File: config.mk
export PLATFORM = ihp-sg13g2
export DESIGN_NAME = display_scan_ctrl
export DESIGN_NICKNAME = d
export VERILOG_FILES = /design/src/rtl/display_pkg.sv /design/src/rtl/display_scan_ctrl_tick_gen.sv /design/src/rtl/display_scan_ctrl.sv
export SDC_FILE = /design/constraint.sdc
export NUM_CORES = 1
export LEC_CHECK = 0
export BUFFER_PORTS_ARGS = -buffer_cell sg13g2_buf_2
export CAP_MARGIN = 20
export CORE_MARGIN = 20
export CORE_UTILIZATION = 40
export CTS_CLUSTER_SIZE = 8
export DETAILED_ROUTE_END_ITERATION = 8
export PLACE_DENSITY = 0.65
export SETUP_SLACK_MARGIN = 0.4
export SYNTH_ARGS = -nofsm -noshare
export SYNTH_HDL_FRONTEND = slang
export SYNTH_SLANG_ARGS = --single-unit
File: constraint.sdc
create_clock -name clk -period 1.15 [get_ports clk]
set_input_delay 0.23 -clock clk [delete_from_list [all_inputs] [get_ports clk]]
set_output_delay 0.23 -clock clk [all_outputs]
set_load 0.02 [all_outputs]
File: src/rtl/display_pkg.sv
// Shared constants and helpers for the 4-digit 7-segment scan driver.
package display_pkg;

    localparam int unsigned NUM_DIGITS = 4;
    localparam logic [NUM_DIGITS-1:0] ANODE_OFF = 4'b1111;

    typedef enum logic {
        PHASE_ON    = 1'b0,
        PHASE_BLANK = 1'b1
    } blink_phase_e;

    function automatic logic [NUM_DIGITS-1:0] anode_onehot_n(input logic [1:0] idx);
        return ~(4'b0001 << idx);
    endfunction

endpackage

File: src/rtl/display_scan_ctrl_tick_gen.sv
// Free-running prescaler: o_tick is high for one cycle every DIV cycles.
module tick_gen #(
    parameter int unsigned DIV = 100000
) (
    input  logic i_clk,
    input  logic i_rst_n,
    output logic o_tick
);

    localparam int unsigned CW = $clog2(DIV);

    logic [CW-1:0] r_cnt;

    assign o_tick = (r_cnt == CW'(DIV - 1));

    always_ff @(posedge i_clk or negedge i_rst_n) begin
        if (!i_rst_n) begin
            r_cnt <= '0;
        end else if (o_tick) begin
            r_cnt <= '0;
        end else begin
            r_cnt <= r_cnt + CW'(1);
        end
    end

endmodule

File: src/rtl/display_scan_ctrl.sv
// Scan driver for a 4-digit 7-segment display with a per-slot blank guard window.
// Optional digit blinking is enabled by defining DISP_BLINK_EN.
module display_scan_ctrl
    import display_pkg::*;
#(
    parameter int unsigned REFRESH_DIV  = 100000,
    parameter int unsigned GUARD        = 1000,
    parameter int unsigned BLINK_FRAMES = 125
) (
    input  logic       clk,
    input  logic       rst_n,
    input  logic [3:0] digit_en,
`ifdef DISP_BLINK_EN
    input  logic [3:0] blink_mask,
`endif
    output logic       S0,
    output logic       S1,
    output logic [3:0] an,
    output logic       slot_tick,
    output logic       frame_start
);

    localparam int unsigned GW = (GUARD > 0) ? $clog2(GUARD + 1) : 1;

    if (REFRESH_DIV < 2 || GUARD >= REFRESH_DIV || BLINK_FRAMES < 1) begin : g_bad_param
        $error("display_scan_ctrl: illegal REFRESH_DIV/GUARD/BLINK_FRAMES combination");
    end

    logic          w_tick;
    logic          w_wrap;
    logic [1:0]    w_idx_next;
    logic [GW-1:0] w_guard_next;
    logic [3:0]    w_blink_n;
    logic [3:0]    w_an_next;

    logic [1:0]    r_idx;
    logic [GW-1:0] r_guard;
    logic [3:0]    r_an;
    logic          r_slot_tick;
    logic          r_frame_start;

    tick_gen #(.DIV(REFRESH_DIV)) u_tick_gen (
        .i_clk   (clk),
        .i_rst_n (rst_n),
        .o_tick  (w_tick)
    );

    assign w_wrap = w_tick && (r_idx == 2'd3);

    // Anodes are computed from next-state values so they switch on the same edge as the select.
    always_comb begin
        w_idx_next = w_tick ? r_idx + 2'd1 : r_idx;
        if (w_tick) begin
            w_guard_next = GW'(GUARD);
        end else if (r_guard != '0) begin
            w_guard_next = r_guard - GW'(1);
        end else begin
            w_guard_next = '0;
        end
        if (w_guard_next != '0) begin
            w_an_next = ANODE_OFF;
        end else begin
            w_an_next = anode_onehot_n(w_idx_next) | ~digit_en | w_blink_n;
        end
    end

`ifdef DISP_BLINK_EN
    localparam int unsigned FW = (BLINK_FRAMES > 1) ? $clog2(BLINK_FRAMES) : 1;

    logic [FW-1:0] r_frame_cnt;
    blink_phase_e  r_phase;
    blink_phase_e  w_phase_next;
    logic          w_frame_last;

    assign w_frame_last = (r_frame_cnt == FW'(BLINK_FRAMES - 1));

    always_comb begin
        w_phase_next = r_phase;
        if (w_wrap && w_frame_last) begin
            w_phase_next = (r_phase == PHASE_ON) ? PHASE_BLANK : PHASE_ON;
        end
        w_blink_n = (w_phase_next == PHASE_BLANK) ? blink_mask : '0;
    end

    always_ff @(posedge clk or negedge rst_n) begin
        if (!rst_n) begin
            r_frame_cnt <= '0;
            r_phase     <= PHASE_ON;
        end else begin
            r_phase <= w_phase_next;
            if (w_wrap) begin
                r_frame_cnt <= w_frame_last ? '0 : r_frame_cnt + FW'(1);
            end
        end
    end
`else
    assign w_blink_n = '0;
`endif

    always_ff @(posedge clk or negedge rst_n) begin
        if (!rst_n) begin
            r_idx         <= '0;
            r_guard       <= GW'(GUARD);
            r_an          <= ANODE_OFF;
            r_slot_tick   <= 1'b0;
            r_frame_start <= 1'b0;
        end else begin
            r_idx         <= w_idx_next;
            r_guard       <= w_guard_next;
            r_an          <= w_an_next;
            r_slot_tick   <= w_tick;
            r_frame_start <= w_wrap;
        end
    end

    assign {S1, S0}    = r_idx;
    assign an          = r_an;
    assign slot_tick   = r_slot_tick;
    assign frame_start = r_frame_start;

endmodule

Yosys cells after proc, flatten, opt, wreduce, memory -nomap -nowiden
Cells that the tools add are included.
{"block": "classes", "addsub": 3, "eq_ne": 2, "shift": 1, "muxes": 5, "bitwise": 3, "n_reduce_logical": 3}
{"op": "$mux W10", "n": 2}
{"op": "$reduce_bool A10 Y1", "n": 2}
{"op": "$add A17 B1 Y17 const B", "n": 1}
{"op": "$eq A17 B17 Y1 const B", "n": 1}
{"op": "$mux W17", "n": 1}
{"op": "$sub A10 B1 Y10 const B", "n": 1}
{"op": "$not A4 Y4", "n": 2}
{"op": "$mux W4", "n": 1}
{"op": "$or A4 B4 Y4", "n": 1}
{"op": "$shl A1 B2 Y4 const A", "n": 1}
{"op": "$add A2 B1 Y2 const B", "n": 1}
{"op": "$eq A2 B2 Y1 const B", "n": 1}
{"op": "$mux W2", "n": 1}
{"op": "$logic_and A1 B1 Y1", "n": 1}
{"block": "totals", "regBits": 35, "inputBits": 6}

Logic depth before layout (Yosys ltp)
Gate-level depths: netlist of run 1.
{"block": "depth", "ltp_word": 6, "depth_mapped": 5, "depth_no_buf": 5}

Cells and area by module
Synthesis of run 1 repeated with hierarchy kept, for this count alone.
{"block": "hier_totals", "hier_cells": 154, "area_unflattened_um2": 2935.7}
{"mod": "display_scan_ctrl", "n_inst": 1, "cells_each": 84, "area_each_um2": 1520.4, "seq_area_each_um2": 881.8}
{"mod": "tick_gen", "n_inst": 1, "cells_each": 70, "area_each_um2": 1415.2, "seq_area_each_um2": 832.8}

Worst setup path after synthesis of run 1
Ideal clock, no wire load.
{"block": "synth_path", "kind": "reg-to-reg", "start": "register u_tick_gen.r_cnt[9]", "end": "register r_idx[0]", "setup_ps": 127, "t_arrival_ps": 935, "path_slack_ps": 88, "path_stages_with_launch": 6, "n_path_buf": 1, "synth_period_minus_slack_ps": 1062, "cell_sequence": "dfrbpq_1 nor2b_2 nand4_1 nor3_2 buf_8 xor2_1"}
{"block": "synth_between", "elab_chain_cells": 2}
{"element": "start: declaration", "line": "display_scan_ctrl_tick_gen.sv:12", "rtl": "logic [CW-1:0] r_cnt;"}
{"element": "start signal: assignment", "line": "display_scan_ctrl_tick_gen.sv:22", "rtl": "r_cnt <= r_cnt + CW'(1);"}
{"element": "$eq A17 B17 Y1", "line": "display_scan_ctrl_tick_gen.sv:14", "rtl": "assign o_tick = (r_cnt == CW'(DIV - 1));"}
{"element": "named net u_tick_gen.o_tick", "line": "display_scan_ctrl_tick_gen.sv:7", "rtl": "output logic o_tick"}
{"element": "$mux W2", "line": "display_scan_ctrl.sv:52", "rtl": "w_idx_next = w_tick ? r_idx + 2'd1 : r_idx;"}
{"element": "named net w_idx_next[0]", "line": "display_scan_ctrl.sv:31", "rtl": "logic [1:0] w_idx_next;"}
{"element": "end signal: assignment", "line": "display_scan_ctrl.sv:108", "rtl": "r_idx <= w_idx_next;"}
{"element": "end: declaration", "line": "display_scan_ctrl.sv:36", "rtl": "logic [1:0] r_idx;"}
The timed path passes the listed nets, and every way through them passes these cells.

Worst setup path after layout of run 1
{"block": "layout_path", "start": "register u_tick_gen.r_cnt[2]", "end": "register r_an[2] (netlist: an[2])"}
{"block": "layout_between", "elab_chain_cells": 6, "elab_cells_between_ends": 8, "classes_between": "eq/ne (1); shift (1); mux (3); bitwise (2); reduce/logical (1)"}
{"element": "$eq A17 B17 Y1 (*)", "line": "display_scan_ctrl_tick_gen.sv:14"}
{"element": "$mux W2", "line": "display_scan_ctrl.sv:52"}
{"element": "$shl A1 B2 Y4", "line": "display_pkg.sv:13", "rtl": "return ~(4'b0001 << idx);"}
{"element": "$not A4 Y4", "line": "display_pkg.sv:13"}
{"element": "$or A4 B4 Y4", "line": "display_scan_ctrl.sv:63", "rtl": "w_an_next = anode_onehot_n(w_idx_next) | ~digit_en | w_blink_n;"}
{"element": "$mux W4 (*)", "line": "display_scan_ctrl.sv:60", "rtl": "if (w_guard_next != '0) begin"}
{"element": "end signal: assignment", "line": "display_scan_ctrl.sv:110", "rtl": "r_an <= w_an_next;"}
{"element": "end: declaration", "line": "display_scan_ctrl.sv:38", "rtl": "logic [3:0] r_an;"}
Every way passes the cells marked *; elsewhere a longest branch is shown, timed or not.

==> results, run 1 <==
- Before antenna repair, the detailed router went through 4 iterations.
- The via count of the first global-routing pass came to approximately 1200.
- The Metal4 wire length is a little under 200 um.
- The starting density of the core is 43.02%.
- The placed instances occupy a cell area of 3104 um2.
- After detailed routing, the wire length on Metal2 is 2813 um.
- The worst setup path is captured at a flip-flop.
- The wire length of the first global-routing pass is 7480 um.
- The die area is 15610 um2.
- The share of the cycle needed by the critical path after routing is 92.43%.
- In this run the register-to-register setup slack is 0.09 ns.
- The power density over cell area is 600.0 nW/um2.
- The number of unique standard cell types used by synthesis is 26.
- Of the cells placed in the final design, the portion with a size suffix greater than 1 is 38.18%.
- TritonCTS built the clock tree.
- The layout overhead on the synthesized area is 29.75%.
- The per-instance average area after synthesis is 19.23 um2.
- The max capacitance violation total is 0.
- Synthesis handed over a netlist of 150 instances.
- The category of the critical setup timing path is flip-flop to flip-flop.
- The slack of the critical path is slightly below 0.09 ns.
- The run finished with clean final reports.
- The shortest clock period the worst path allows after layout is 1.063 ns.
- The most common cell after layout, fill and taps aside is sg13g2_buf_1.
- The DRC violation count after routing is 0.
- The number of DRC markers in iteration 0 is 45.
- The worst hold-check path type is input pin to flip-flop.
- The number of pins exceeding their max-slew limit in the final report is 0.
- The summed area of non-filler cells in the final layout is around 3700 um2.
- Global routing finished with a remaining overflow of 0.
- The number of buffers inserted during clock tree synthesis is 9.
- Along the worst path, the maximum fanout reaches 4.
- CTS placed an instance of sg13g2_buf_4 at the clock tree root.
- Counting every net in the synthesized netlist gives 156.
- Of the synthesized area, sequential elements account for 59.43%.
- The mapped cell area is 2885 um2.
- The total length of routed Metal3 wires is around 1800 um.
- The final route contains around 1300 vias.
- The floorplan die width is 124.9 um.
- Setup violations remaining at the end of the flow were counted as 0.
- The number of tap cells inserted is 0.
- The worst slew margin relative to its limit is 91.10%.
- The most used flip-flop cell after synthesis is sg13g2_dfrbpq_1.
- The final hold violation count is 0.
- The clock latency on the worst-skew pair is 0.22 ns.
- Clock skew on the completed layout was measured at 0.006583 ns.
- Static timing analysis puts the maximum clock frequency at about 940 MHz.
- Entering global routing, the biggest net connects 9 pins.
- Clock-pin slew was measured on the worst setup and hold paths at 0.04 ns.
- The top cell types in the final layout, fill and taps aside, are 31 x sg13g2_buf_1, 21 x sg13g2_dfrbpq_1, 18 x sg13g2_buf_2, 16 x sg13g2_inv_1.
- The sum of negative setup slack is 0 ns.
- The post-DP HPWL is 3013 um.
- In this run the tool buffered the top-level ports with 13 buffer cells.
- The routability congestion estimate is 0.4672.
- The post-detailed-route wirelength per cell is 21.76 um.
- The count of clock tree sinks is 35.
- The number of cells after detailed placement is roughly 180.
- 14 I/O pins were placed.
- The total design power is 2.246 mW.
- The overall track demand over capacity in global routing is approximately 4.3%.
- The required time at the worst-slack endpoint is 1.25 ns.
- For this run, the number of Yosys warnings is 1.
- On the final layout, the worst hold slack is 0.1641 ns.
- For the pin with the worst max-slew slack, the measured transition is 0.2231 ns.
- The analysis attributes to cell leakage a power of 205.0 nW.
- The clock passes through at most 2 buffers.
- The worst setup path is launched from a flip-flop.
- The arrival time at the worst endpoint is 1.17 ns.
- The average vias per placed instance is 5.727.
- The number of cell rows is 21.
- Setup repair after global routing could not meet its margin everywhere.
- Wires add up to between 4000 and 5000 um.
- The non-filler instance count after layout is 220.
- The number of antenna violations at the first check in global routing is 0.
- Buffers inserted to repair hold after CTS numbered 0.
- The max-fanout violation count is 0.
- The region available for standard cell placement spans 6706 um2.
- For this run, the share of the core covered by cells in the final layout is 55.82%.
- The net count reported at finish is 221.
- The final antenna diode count is 0.
- The die is 124.9 um tall.
- After synthesis the netlist holds a flip-flop and latch count of 35.
- The count of nets left with antenna violations once routing finished came out at 0.
- The maximum resistive drop on vdd is 4.487 mV.
- The maximum level of the CTS H-tree is 3.
- OpenSTA, run right after detailed placement, puts the worst setup slack at between 0.04 and 0.05 ns.
[Yosys cell counts (2+ instances only)]
library cell | count | area share [%]
sg13g2_o21ai_1 | 2 | 0.63
sg13g2_dfrbpq_1 | 35 | 59
sg13g2_a21oi_1 | 6 | 1.9
sg13g2_nor2_1 | 13 | 3.3
sg13g2_nor2b_2 | 2 | 0.88
sg13g2_nand4_1 | 6 | 2.3
sg13g2_xnor2_1 | 14 | 7.0
sg13g2_and4_1 | 3 | 1.5
sg13g2_nand3_1 | 5 | 1.6
sg13g2_nand2_1 | 13 | 3.3
sg13g2_xor2_1 | 4 | 2.0
sg13g2_nand2b_1 | 3 | 0.94
sg13g2_nor2b_1 | 3 | 0.94
sg13g2_or2_1 | 2 | 0.63
sg13g2_nor3_1 | 8 | 2.5
sg13g2_and3_1 | 2 | 0.88
sg13g2_nor4_1 | 2 | 0.75
sg13g2_nor4_2 | 3 | 2.3
sg13g2_inv_1 | 15 | 2.8
sg13g2_a21o_1 | 3 | 1.3
[registers in the layout (all words and copies together), names as in the netlist]
name,flops
an,4
slot_tick,1
u_tick_gen.r_cnt,17
r_guard,10
r_idx,2
frame_start,1
[power breakdown]
part           internal [mW]  switching (mW)
sequential              1.60               0
combinational        0.00750          0.0180
clock                  0.319           0.297
[cells by family after synthesis]
| logic type | count (synthesis) | share of synthesized area (%) |
|---|---|---|
| xor+xnor | 18 | 9.057 |
| compound gates | 11 | 3.836 |
| mux | 1 | 0.6289 |
| simple gates | 69 | 23.40 |
| flops | 35 | 59.43 |
| buf+inv | 16 | 3.648 |
[worst paths after layout]
kind,start,end,depth (start not counted)
max,u_tick_gen.r_cnt[2]$_DFF_PN0_,an[2]$_DFF_PN1_,6
min,digit_en[0],an[0]$_DFF_PN1_,3
max reg2reg,u_tick_gen.r_cnt[2]$_DFF_PN0_,an[2]$_DFF_PN1_,6
min reg2reg,u_tick_gen.r_cnt[12]$_DFF_PN0_,u_tick_gen.r_cnt[12]$_DFF_PN0_,1
max in group asynchronous,rst_n,r_guard[2]$_DFF_PN0_,2
min in group asynchronous,rst_n,r_guard[9]$_DFF_PN1_,1
[routing by layer]
layer	share of wire [%]	track usage, %	vias up
Metal4	4.1	0	0
Metal5	0	0	-
Metal3	37	6.305	27
Metal1	-	-	669
Metal2	59	11.76	564
[layout make-up]
| cell class | instances | area [um2] |
|---|---|---|
| fill | 371 | 2963 |
| sequential | 35 | 1740 |
| multi-input combinational | 99 | 1179 |
| timing repair buffer | 55 | 562.5 |
| clock buffer | 11 | 145.2 |
| inverter | 15 | 88.91 |
| clock inverter | 5 | 27.22 |
[repair_timing]
action,4_1_cts,5_1_grt
endpoints found under the setup margin,35,39
pin swaps,12,11
setup buffers,20,7
endpoints found under the hold margin,0,0
resized for setup,24,28
[worst max-delay path: stages (launching register included)]
cell and delay, ns:
sg13g2_dfrbpq_2 0.20, sg13g2_and4_1 0.19, sg13g2_nand2_2 0.08, sg13g2_nor3_2 0.16, sg13g2_buf_2 0.14, sg13g2_nand2b_2 0.13
sg13g2_nor3_2 0.04
(Power assumes the default switching activity.)
==> run 2: changes to the inputs <==
--- a/config.mk
+++ b/config.mk
@@ -9,6 +9,7 @@
 export CAP_MARGIN = 20
 export CORE_MARGIN = 20
 export CORE_UTILIZATION = 40
+export CTS_BUF_LIST = sg13g2_buf_8
 export CTS_CLUSTER_SIZE = 8
 export DETAILED_ROUTE_END_ITERATION = 8
 export PLACE_DENSITY = 0.65
==> results, run 2 (synthesis gave the netlist of run 1 again) <==
- The average vias per placed instance came to 5.570 (-2.8%).
- The fill cell instance count of the final layout is 375 (+1.1%).
- The number of endpoints failing setup at the final stage is 0 (unchanged).
- The clock latency on the worst-skew pair is 0.17 ns (-0.05 ns).
- The detailed-router iteration count before antenna repair is 4 (unchanged).
- The final hold slack is 0.2213 ns (+0.05724 ns).
- The ratio of cells with drive above 1 in the final layout is 32.17% (-6.0 points).
- The cell with the biggest individual delay on the critical path is sg13g2_dfrbpq_2.
- The nature of the critical path endpoint is a flip-flop.
- The count of buffer and inverter cells on the critical path is 2 (+1).
- The clock transition at the registers of the reported paths is 0.03 ns (about the same).
- The routability congestion estimate is 0.4672 (unchanged).
- The leakage power came to 203.8 nW (-0.60%).
- Walking the worst path, the cells encountered are nor2b_2 -> nand4_1 -> nor3_2 -> buf_1 -> buf_2 -> nor2_2 -> mux2_1.
- Counting flops per register, the top entry is u_tick_gen.r_cnt.
- The number of pins exceeding their max-slew limit in the final report is 0 (unchanged).
- The tree is rooted in a sg13g2_buf_8.
- The logic depth of the worst register-to-register path was 7 (+1).
- The actual slew at the worst max-slew pin is 0.2246 ns (+0.001461 ns).
- The wire length after detailed routing is 4794 um (+0.15%).
- The flip-flop count of the largest register, all copies and words added is 17 (unchanged).
- The multi-input gate area in the final layout was 1172 um2 (-0.62%).
- The critical path depth was 7 (+1).
- The share of the cycle needed by the critical path after routing is 90.91% (-1.5 points).
- The kind of cell adding the most delay to the critical path is simple AND/OR/NAND/NOR gates.
- The number of tap cells inserted is 0 (unchanged).
- The sum of negative setup slack came to 0 ns (unchanged).
- The post-place setup slack is 0.04195 ns (unchanged).
- The post-DP HPWL is 3013 um (unchanged).
- The number of cells on the worst hold path was 3 (unchanged).
- The net switching power of the design was 0.3682 mW (+17%).
- The number of cell rows is 21 (unchanged).
- The maximum frequency from static timing analysis is 956.5 MHz (+1.7%).
- The max capacitance violation total is 0 (unchanged).
- The net switching share of the total power came to 14.29% (+0.24 points).
- The post-detailed-route wirelength per cell is 20.84 um (-4.2%).
- The relative contribution of combinational cells to total power was 1.0% (about the same).
- The run finished with clean final reports.
- The final hold violation count is 0 (unchanged).
- The count of clock tree sinks is 35 (unchanged).
- The arrival time at the worst endpoint is 1.10 ns (-0.07 ns).
- The delay of the slowest cell on the worst path is 0.20 ns (about the same).
- The max-fanout violation count is 0 (unchanged).
- The die area is 15610 um2 (unchanged).
- The largest driver fanout on the critical path is 5 (+1).
- Setup repair after global routing could not meet its margin everywhere.
- The number of buffers between clock root and the deepest sink came to 2 (unchanged).
- From synthesis to final layout, the design area changed by 31.13%.
- The most common cell after layout, fill and taps aside is sg13g2_buf_1.
- The via count of the routed design was 1281 (+1.7%).
- The number of DRC markers in iteration 0 was 47 (+4.4%).
- The clock skew after layout came to 0.003939 ns (-0.002644 ns).
- The post-detailed-route count of antenna-violating nets is 0 (unchanged).
- The via count of the first global-routing pass was 1219 (-0.89%).
- The sequential power share came to 62.4% (-9.0 points).
- The number of buffers inserted during clock tree synthesis is 9 (unchanged).
- The maximum resistive drop on vdd is 3.339 mV (-26%).
- The type of origin of the critical path is a flip-flop.
- The worst hold-check path type is input pin to flip-flop.
- The clock network power share was 36.6% (+9.1 points).
- The count of boundary I/O pins is 14 (unchanged).
- The DRC violation count after routing is 0 (unchanged).
- The standard cell core area came to 6706 um2 (unchanged).
- In the layout the commonest cells are 43 x sg13g2_buf_1, 22 x sg13g2_inv_1, 22 x sg13g2_dfrbpq_1, 20 x sg13g2_buf_2, 14 x sg13g2_xnor2_1.
- The power density over cell area is 681.1 nW/um2 (+14%).
- The floorplan die width came to 124.9 um (unchanged).
- The pin count of the biggest net entering global routing was 9 (unchanged).
- The height of the chip is 124.9 um (unchanged).
- The shortest clock period the worst path allows after layout is 1.045 ns (-0.01748 ns).
- The count of buffers from port buffering is 13 (unchanged).
- The wire length of the first global-routing pass is 7351 um (-1.7%).
- The required time at the worst-slack endpoint is 1.20 ns (-0.05 ns).
- The maximum level of the CTS H-tree is 3 (unchanged).
- The net count reported at finish was 231 (+4.5%).
- The area of all sequential standard cells is 1738 um2 (-0.10%).
- The number of antenna violations at the first check in global routing is 0 (unchanged).
- The worst slew margin relative to its limit is 91.04% (about the same).
- The design internal power is 2.208 mW (+14%).
- TritonCTS built the clock tree.
- The post-route core utilization is 56.41% (+0.60 points).
- The starting density of the core is 43.02% (unchanged).
- The summed area of non-filler cells in the final layout is 3783 um2 (+1.1%).
- The cell area reported after detailed placement is 3104 um2 (unchanged).
- The overall track demand over capacity in global routing is 4.291% (-0.052 points).
- The slack of the critical path is 0.1046 ns (+0.01748 ns).
- The worst setup path is of the flip-flop to flip-flop kind.
- The final antenna diode count came to 0 (unchanged).
- The overall overflow remaining after global route is 0 (unchanged).
run 2: final cells by class:
cell class              count  area share, %
flip-flops and latches     35          45.95
multi-input cells          99          30.98
repair buffers             65          14.29
clock buffers               9          5.612
inverters                  15          2.158
clock inverters             7          1.007
run 2: path summary, 6_finish.rpt:
check | start | end | slack (ns)
min in group asynchronous | rst_n | r_guard[9]$_DFF_PN1_ | 0.29
worst max register to register | u_tick_gen.r_cnt[10]$_DFF_PN0_ | u_tick_gen.r_cnt[16]$_DFF_PN0_ | 0.10
worst max-delay path | u_tick_gen.r_cnt[10]$_DFF_PN0_ | u_tick_gen.r_cnt[16]$_DFF_PN0_ | 0.10
worst min register to register | u_tick_gen.r_cnt[11]$_DFF_PN0_ | u_tick_gen.r_cnt[11]$_DFF_PN0_ | 0.29
worst min-delay path | digit_en[0] | an[0]$_DFF_PN1_ | 0.22
max in group asynchronous | rst_n | r_guard[2]$_DFF_PN0_ | 0.57
run 2: repair_timing:
item	in CTS	in global routing
pin swaps	12	12
hold buffers	0	0
endpoints found under the setup margin	32	33
setup buffers	16	21
resized for setup	17	19
run 2: power groups by stage:
stage | Combinational, mW | Clock [mW] | Sequential [mW]
global route | 0.0291 | 1.01 | 1.61
detailed placement | 0.0260 | 0 | 1.62
finish | 0.0256 | 0.942 | 1.61
CTS | 0.0264 | 0.958 | 1.61
global placement | 0.0248 | 0 | 1.62
floorplan | 0.000339 | 0 | 1.62
run 2: worst min-delay path, stage by stage:
cell	delay, ns
sg13g2_buf_2	0.06
sg13g2_inv_1	0.04
sg13g2_nor4_2	0.03
run 2: metal layers:
layer,GRT usage (%),vias up,wire [um]
Metal3,6.577,17,1871
Metal5,0,-,0
Metal2,11.16,575,2872
Metal4,0,0,49
Metal1,-,689,-
run 2: stage by stage:
step / std cells / power, mW
floorplan: 150 / 1.621
global placement: 177 / 1.644
finish: 230 / 2.577
CTS: 209 / 2.593
detailed placement: 177 / 1.646
global route: 230 / 2.646
